[src/rtl/latch_sr_with_enable_nor.sv]
// Clocked gated NOR SR latch with optional input synchronizer (SYNC_STAGES).
// Optional sticky forbidden_seen output when LATCH_SR_FORBIDDEN_STICKY_EN is defined.
module latch_sr_with_enable_nor #(
  parameter int SYNC_STAGES = 0,
  parameter bit RESET_Q     = 1'b0
) (
  input  logic clock,
  input  logic async_reset,
  input  logic enable,
  input  logic set,
  input  logic reset,
  output logic signal_q,
  output logic signal_q_,
`ifdef LATCH_SR_FORBIDDEN_STICKY_EN
  output logic forbidden_seen,
`endif
  output logic forbidden
);

  // Encoding is {Q, Q_}, so the outputs are the state flops themselves.
  typedef enum logic [1:0] {
    ST_FORBID = 2'b00,
    ST_RESET  = 2'b01,
    ST_SET    = 2'b10
  } state_e;

  localparam state_e RESET_ST = RESET_Q ? ST_SET : ST_RESET;

  logic   enS;
  logic   setS;
  logic   resetS;
  state_e stateQ;
  state_e stateD;
  logic   forbiddenQ;

  generate
    if (SYNC_STAGES == 0) begin : gNoSync
      assign enS    = enable;
      assign setS   = set;
      assign resetS = reset;
    end else begin : gSync
      logic [2:0] syncQ [SYNC_STAGES];

      always_ff @(posedge clock or posedge async_reset) begin
        if (async_reset) begin
          for (int i = 0; i < SYNC_STAGES; i++) syncQ[i] <= 3'b000;
        end else begin
          syncQ[0] <= {enable, set, reset};
          for (int i = 1; i < SYNC_STAGES; i++) syncQ[i] <= syncQ[i-1];
        end
      end

      assign {enS, setS, resetS} = syncQ[SYNC_STAGES-1];
    end
  endgenerate

  always_ff @(posedge clock or posedge async_reset) begin
    if (async_reset) begin
      stateQ     <= RESET_ST;
      forbiddenQ <= 1'b0;
    end else begin
      stateQ     <= stateD;
      forbiddenQ <= (stateD == ST_FORBID);
    end
  end

  // Leaving the forbidden state without a single S or R resolves to reset,
  // standing in for the metastable race of a real NOR pair.
  always_comb begin
    stateD = stateQ;
    if (enS && setS && resetS) begin
      stateD = ST_FORBID;
    end else if (enS && setS) begin
      stateD = ST_SET;
    end else if (enS && resetS) begin
      stateD = ST_RESET;
    end else if (stateQ == ST_FORBID) begin
      stateD = ST_RESET;
    end
  end

  always_comb begin
    signal_q  = stateQ[1];
    signal_q_ = stateQ[0];
    forbidden = forbiddenQ;
  end

`ifdef LATCH_SR_FORBIDDEN_STICKY_EN
  logic forbiddenSeenQ;

  always_ff @(posedge clock or posedge async_reset) begin
    if (async_reset) begin
      forbiddenSeenQ <= 1'b0;
    end else begin
      forbiddenSeenQ <= forbiddenSeenQ | (stateD == ST_FORBID);
    end
  end

  assign forbidden_seen = forbiddenSeenQ;
`endif

endmodule

[config.mk]
export PLATFORM = asap7
export DESIGN_NAME = latch_sr_with_enable_nor
export DESIGN_NICKNAME = d
export VERILOG_FILES = /design/src/rtl/latch_sr_with_enable_nor.sv
export SDC_FILE = /design/constraint.sdc
export NUM_CORES = 1
export LEC_CHECK = 0
export BUFFER_PORTS_ARGS = -buffer_cell BUFx4_ASAP7_75t_R
export CAP_MARGIN = 20
export CORE_AREA = 3 3 7.1 7.3
export CORNER = BC
export CTS_CLUSTER_SIZE = 30
export DETAILED_ROUTE_END_ITERATION = 8
export DIE_AREA = 0 0 10.1 10.3
export PLACE_DENSITY = 0.38
export SKIP_LAST_GASP = 1
export SLEW_MARGIN = 20
export SYNTH_ARGS = -nofsm -noshare
export SYNTH_HDL_FRONTEND = slang
export SYNTH_SLANG_ARGS = --single-unit
[constraint.sdc]
# times in ps, capacitances in fF
create_clock -name clock -period 90 [get_ports clock]
set_input_delay 18 -clock clock [delete_from_list [all_inputs] [get_ports clock]]
set_output_delay 18 -clock clock [all_outputs]
set_load 2 [all_outputs]
# --- Word level (Yosys, flattened, before mapping) ---
# Cells that the tools add are included.
op_classes:
  muxes: 4
  reduce_logical: 5
op_table:
  columns: ["operator", "n"]
  rows:
  - ["2-bit 2-to-1 mux", 4]
  - ["2-bit logical NOT", 2]
  - ["1-bit logical AND", 3]
totals:
  regBits: 3
  inputBits: 5
  out_inout_bits: 3
  elab_cells: 11

# --- Logic depth before layout (Yosys ltp) ---
# Gate-level depths: netlist of run 1.
depth:
  depth_word: 6
  depth_mapped: 2
  depth_no_buf: 2

# --- Worst setup path after synthesis of run 1 ---
# OpenSTA, ideal clock, no wires.
synth_timing:
  kind: "register to register"
  start: "register stateQ[0]"
  end: "register stateQ[0]"
  setup_ps: 14.7
  arrival_ps: 70.9
  required_ps: 75.3
  path_slack_ps: 4.3
  stages_incl_launch_ff: 3
  synth_period_minus_slack_ps: 85.7
  path_cell_list: "DFFASRHQNx1 INVx2 OA31x2"
synth_between:
  elab_chain_cells: 5
synth_rtl:
  columns: ["element", "line", "text"]
  rows:
  - ["from (decl)", "32", "state_e stateQ;"]
  - ["from (signal assigned)", "62", "stateQ <= stateD;"]
  - ["2-bit logical NOT", "77", "end else if (stateQ == ST_FORBID) begin"]
  - ["2-bit 2-to-1 mux (*)", "77", null]
  - ["2-bit 2-to-1 mux (*)", "75", "end else if (enS && resetS) begin"]
  - ["2-bit 2-to-1 mux (*)", "73", "end else if (enS && setS) begin"]
  - ["2-bit 2-to-1 mux (*)", "71", "if (enS && setS && resetS) begin"]
  - ["via stateD[0]", "33", "state_e stateD;"]
# The timed path passes the listed nets; every way through them passes the cells marked *.

# --- Worst setup path after layout of run 1 ---
layout_timing:
  start: "register stateQ[1]"
  end: "output signal_q"
layout_rtl:
  columns: ["element", "line", "text"]
  rows:
  - ["to (decl)", "12", "output logic signal_q,"]
# No word-level cell between the ends.

==> results.ini, run 1 <==
[outcome]
outcome=complete, but fails checks
violations=negative setup slack

[clocking]
clockBufferDepth=2
cts-htree-levels=1
clkTransAtPathRegs_ps=7
cts.sinks=3
cts_tree=done
cts_buffers=3
cts-root-buf=BUFx2
clk_latency_ps=24

[logic_synthesis]
synth-seq-cells=3
yosysUniqueCellTypes=9
syn-instance-count=13
yosysWarnings=1
syn_avg_cell_area_sq_um=0.1559
synth.yosys.seq_area_share_pct=56.12
syn_area_sq_um=2.027

[final_layout]
antenna_cells=0
layout-drive-gt1-share_pct=58.62
num-nets-final=35
seq_area_sq_um=1.137
multiInputGateArea_sq_um=0.6561
fin_area_sq_um=4.330
area_growth_pct=113.6
final.fill_count=94

[setup_path]
r2r_start=stateQ[0]$_DFF_PP1_
cp_slowest_stage_delay_ps=41
worstSetupPathType=flop to output pin
critPathLaunch=stateQ[1]$_DFF_PP0_
worstPathMaxFanout=2
crit_path_end_kind=output pin
start_kind=flop
crit_chain=INVx1 -> BUFx4f
worstPathArrival_ps=90
slowest_stage=DFFASRHQNx1
required_ps=72

[power_and_ir_drop]
power_leakage_nw=1.935
power_density_nw_per_um2=39380
vdd_drop_max_mv=8.448

[sta]
max_freq_ghz=9.275
fin_crit_ps=107.8
hold_viol=0
finalMaxSlewViolations=0
period_share_pct=119.8
skew_ps=0.6010
fin_setup_tns_ps=-53.13
setup_viol=5
relSlewSlack_pct=93.65
worstMarginPinSlew_ps=20.33
setup_ws_ps=-17.82
rsz0062_at_grt=true

[routing]
routed_wirelength_um=53
avgRoutedWirePerCell_um=0.8983
drc_errors=0
viasPerCell=2.644
first_iter_violations=1
antenna_left=0
num_vias=156
drt_first_pass_iters=2

[grt]
track_usage_pct=0.7310
grt_pass1_vias=162
grt-ovfl-total=0
grt_pass1_wl_um=82
grt_max_degree=4

[die]
start_util_pct=12.36
core_sq_um=16.40
dieArea_sq_um=104.0
fp.dieW_um=10.10
ios=8
die_h_um=10.30
num_rows=15

[place]
place_area_sq_um=3.791
place_congestion=0.4315
io_buffers=7
place_hpwl_um=49.40

[hold_path]
hold_path.class=primary input to async pin

[flow_run]
cap_violations=0

[path summary, 6_finish.rpt]
check | to | slack [ps] | depth (start not counted)
max in group asynchronous | stateQ[0]$_DFF_PP1_ | 73 | 2
min reg2reg | stateQ[0]$_DFF_PP1_ | 59 | 2
max reg2reg | stateQ[0]$_DFF_PP1_ | -5 | 3
min in group clock | forbidden$_DFF_PP0_ | 10 | 2
max | signal_q | -18 | 2
min | stateQ[1]$_DFF_PP0_ | 0.3 | 2
[stage by stage]
step / cells / setup WS [ps] / utilization (%) / hold WS [ps] / power (mW)
global route: 59 / -22.14 / 26.40 / 0.2955 / 0.1780
global placement: 53 / -1.410 / 23.11 / 29.24 / 0.08185
finish: 59 / -17.82 / 26.40 / 0.2657 / 0.1705
detailed placement: 53 / -1.493 / 23.11 / 29.29 / 0.08212
CTS: 59 / -18.94 / 26.40 / 0.1742 / 0.1728
floorplan: 15 / 4.347 / - / 9.993 / 0.06188
[flip-flops by register name, indices dropped and copies added (netlist names)]
register,cells
forbidden,1
stateQ,2
[area by class of cell]
class | count | share of cell area (%)
Clock buffer | 4 | 6.734
Inverter | 4 | 4.377
Multi-Input combinational cell | 5 | 15.15
Sequential cell | 3 | 26.26
Tap cell | 30 | 20.20
Tie cell | 3 | 3.030
Timing Repair Buffer | 10 | 24.24
[Yosys cell counts, drive strengths merged]
library cell  count  area (sq um)
TIEHI             1       0.04374
DFFASRHQN         3         1.137
AOI21             1        0.1166
AND3              1       0.08748
AND2              1        0.1458
NAND2             1       0.08748
INV               4        0.1895
OA31              1        0.2187
[placed cells by master, fill, tap and decap left out]
cell type and count:
DFFASRHQNx1 3, BUFx3 3, TIEHIx1 3, BUFx2 4, AOI21x1 1, INVx2 1
OA31x2 1, BUFx4f 2, AND3x1 1, INVx1 3, BUFx4 4, NAND2x1 1
AND2x4 1, BUFx6f 1
[power by group]
group	switching, mW	internal [mW]
registers	0.00217	0.0441
logic	0.0165	0.0256
clock network	0.0242	0.0579
[kinds of logic (layout without fill, tap and decap cells)]
family                 Yosys count  count (layout)  synth area share [%]
AO/OA/AOI/OAI                    2               2                 16.55
flip-flops                       3               3                 56.12
other                            1               3                 2.158
buffers and inverters            4              18                 9.353
AND/OR/NAND/NOR                  3               3                 15.83
[worst max-delay path, delay by kind of cell, from the launching register on]
kind,cells,cell delay [ps]
DFF,1,41
buffers and inverters,2,24
[timing repair]
item | 4_1_cts | 5_1_grt
pin swaps | 0 | 1
endpoints found under the hold margin | 0 | 0
hold buffers | 0 | 0
endpoints found under the setup margin | 3 | 5
resized for setup | 4 | 0
setup buffers | 2 | 0
[per-layer routing]
metal  part of all wire, %  track usage [%]  vias up  wire length (um)
M4                      26            1.061        5                14
M7                       0                0        -                 0
M1                       -                -       66                 -
M6                       0                0        0                 0
M3                      26           0.7376       14                14
M5                     5.7           0.7979        0                 3
M2                      38            1.240       71                20
Note: power is estimated with default switching activity, not from simulation.
==> run 2: changes to the inputs <==
==> constraint.sdc (replaced) <==
# times in ps, capacitances in fF
create_clock -name clock -period 110 [get_ports clock]
set_input_delay 22 -clock clock [delete_from_list [all_inputs] [get_ports clock]]
set_output_delay 22 -clock clock [all_outputs]
set_load 2 [all_outputs]
==> run 2 against run 1 <==
Via count fell by 3.8%. Register-to-register slack improved by 18 ps. Highest routed layer unchanged. First-iteration DRC count did not move. Largest power group unchanged. Critical path depth did not move. Die area did not move. Clock power fell by 15%. The run still ends with negative setup slack unresolved. Clock skew fell by 0.40 ps. Global-route usage barely moved. Sequential share of layout area rose by 0.54 points. Core utilization fell by 0.53 points. Sequential power fell by 18%.
==> results.ini, run 2 (synthesis gave the netlist of run 1 again) <==
[flow_run]
cap_violations=0

[setup_path]
slowest_stage=DFFASRHQNx1
worstSetupPathType=flop to output pin
crit_path_end_kind=output pin
crit_chain=INVx1 -> BUFx4f
path_delay_family=flip-flops
worstPathArrival_ps=90
start_kind=flop
critPathBufInv=2
cp_slowest_stage_delay_ps=41
required_ps=88
worstPathMaxFanout=2

[clocking]
clkTransAtPathRegs_ps=7
cts_tree=done
cts_buffers=3
cts-root-buf=BUFx2
cts-htree-levels=1
clk_latency_ps=25
clockBufferDepth=2
cts.sinks=3
cts-hold-fix-buffers=0

[sta]
fin_crit_ps=112.3
hold_viol=0
setup_ws_ps=-2.305
rsz0062_at_grt=true
holdWs_ps=3.655
max_freq_ghz=8.904
relSlewSlack_pct=93.68
period_share_pct=102.1
finalMaxSlewViolations=0
skew_ps=0.2026
setup_viol=2
worstMarginPinSlew_ps=20.21

[routing]
viasPerCell=2.586
drt-m2-wl_um=20
drc_errors=0
antenna_left=0
drt_first_pass_iters=2
first_iter_violations=1
wl_m4_um=18
dr_wl_m3_um=11
avgRoutedWirePerCell_um=0.9138
routed_wirelength_um=53
num_vias=150

[place]
place_hpwl_um=46.70
io_buffers=7
numPlacedInstances=52
place_congestion=0.4314

[grt]
grt_pass1_vias=156
grtUsagem4_pct=1.375
m2_usage_pct=1.340
grt-ovfl-total=0
track_usage_pct=0.7574
m3_usage_pct=0.5390
grt-busiest-layer=M4
grt_max_degree=4
grt_pass1_wl_um=82

[final_layout]
final.fill_count=95
area_growth_pct=109.3
largest_register_ffs=2
final_cell_mix=4 x BUFx2, 4 x BUFx4, 3 x INVx1, 3 x DFFASRHQNx1, 3 x TIEHIx1
regMostFlops=stateQ
layout-drive-gt1-share_pct=57.14
num-nets-final=34
final_cells=58
antenna_cells=0

[die]
dieArea_sq_um=104.0
die_h_um=10.30
num_rows=15
ios=8
core_sq_um=16.40
start_util_pct=12.36
fp.dieW_um=10.10

[outcome]
outcome=complete, but fails checks
violations=negative setup slack

[power_and_ir_drop]
power_density_nw_per_um2=32870
vdd_drop_max_mv=4.540
power_leakage_nw=1.865

[hold_path]
hold_path.class=primary input to async pin

-- run 2: cell count changes in the layout (fill, tap and decap cells not counted), sizes merged --
cell	delta
BUF	-1
-- run 2: final timing paths --
check	slack [ps]	depth (start not counted)	endpoint	from
min	4	2	stateQ[1]$_DFF_PP0_	async_reset
max reg2reg	13	3	stateQ[0]$_DFF_PP1_	stateQ[0]$_DFF_PP1_
min reg2reg	51	2	stateQ[1]$_DFF_PP0_	stateQ[1]$_DFF_PP0_
min in group clock	14	2	forbidden$_DFF_PP0_	reset
max in group asynchronous	90	2	stateQ[0]$_DFF_PP1_	async_reset
max	-2	2	signal_q	stateQ[1]$_DFF_PP0_
-- run 2: where the power goes --
| part | internal (mW) | switching [mW] |
|---|---|---|
| sequential | 0.0361 | 0.00177 |
| clock | 0.0474 | 0.0221 |
| combinational | 0.0190 | 0.0131 |
-- run 2: layout make-up --
| class | count | area [sq um] | area share, % |
|---|---|---|---|
| multi-input cells | 5 | 0.6561 | 15.46 |
| well taps | 30 | 0.8748 | 20.62 |
| inverters | 4 | 0.1895 | 4.467 |
| repair buffers | 9 | 0.9623 | 22.68 |
| tie cells | 3 | 0.1312 | 3.093 |
| clock buffers | 4 | 0.2916 | 6.873 |
| flip-flops and latches | 3 | 1.137 | 26.80 |
-- run 2: what timing repair did --
action	in CTS	in global routing
gates resized for setup	4	0
setup endpoints to repair	3	2
setup buffers	2	0
cloned	0	0
-- run 2: through the flow --
stage                     setup TNS (ps)  utilization (%)  setup slack (ps)  cell area [sq um]  power [mW]
after floorplan                        0                -             24.35              2.114     0.05063
after global placement                 0            22.58             13.15              3.703     0.06449
after detailed placement               0            22.58             12.61              3.703     0.06463
after CTS                         -4.724            25.87            -2.989              4.243      0.1414
after global routing              -11.13            25.87            -6.921              4.243      0.1457
final                             -3.566            25.87            -2.305              4.243      0.1394
-- run 2: metal layers --
layer | share of wire (%) | vias to the layer above
M7 | 0 | -
M3 | 21 | 15
M5 | 5.7 | 0
M4 | 34 | 5
M2 | 38 | 66
M1 | - | 64
M6 | 0 | 0
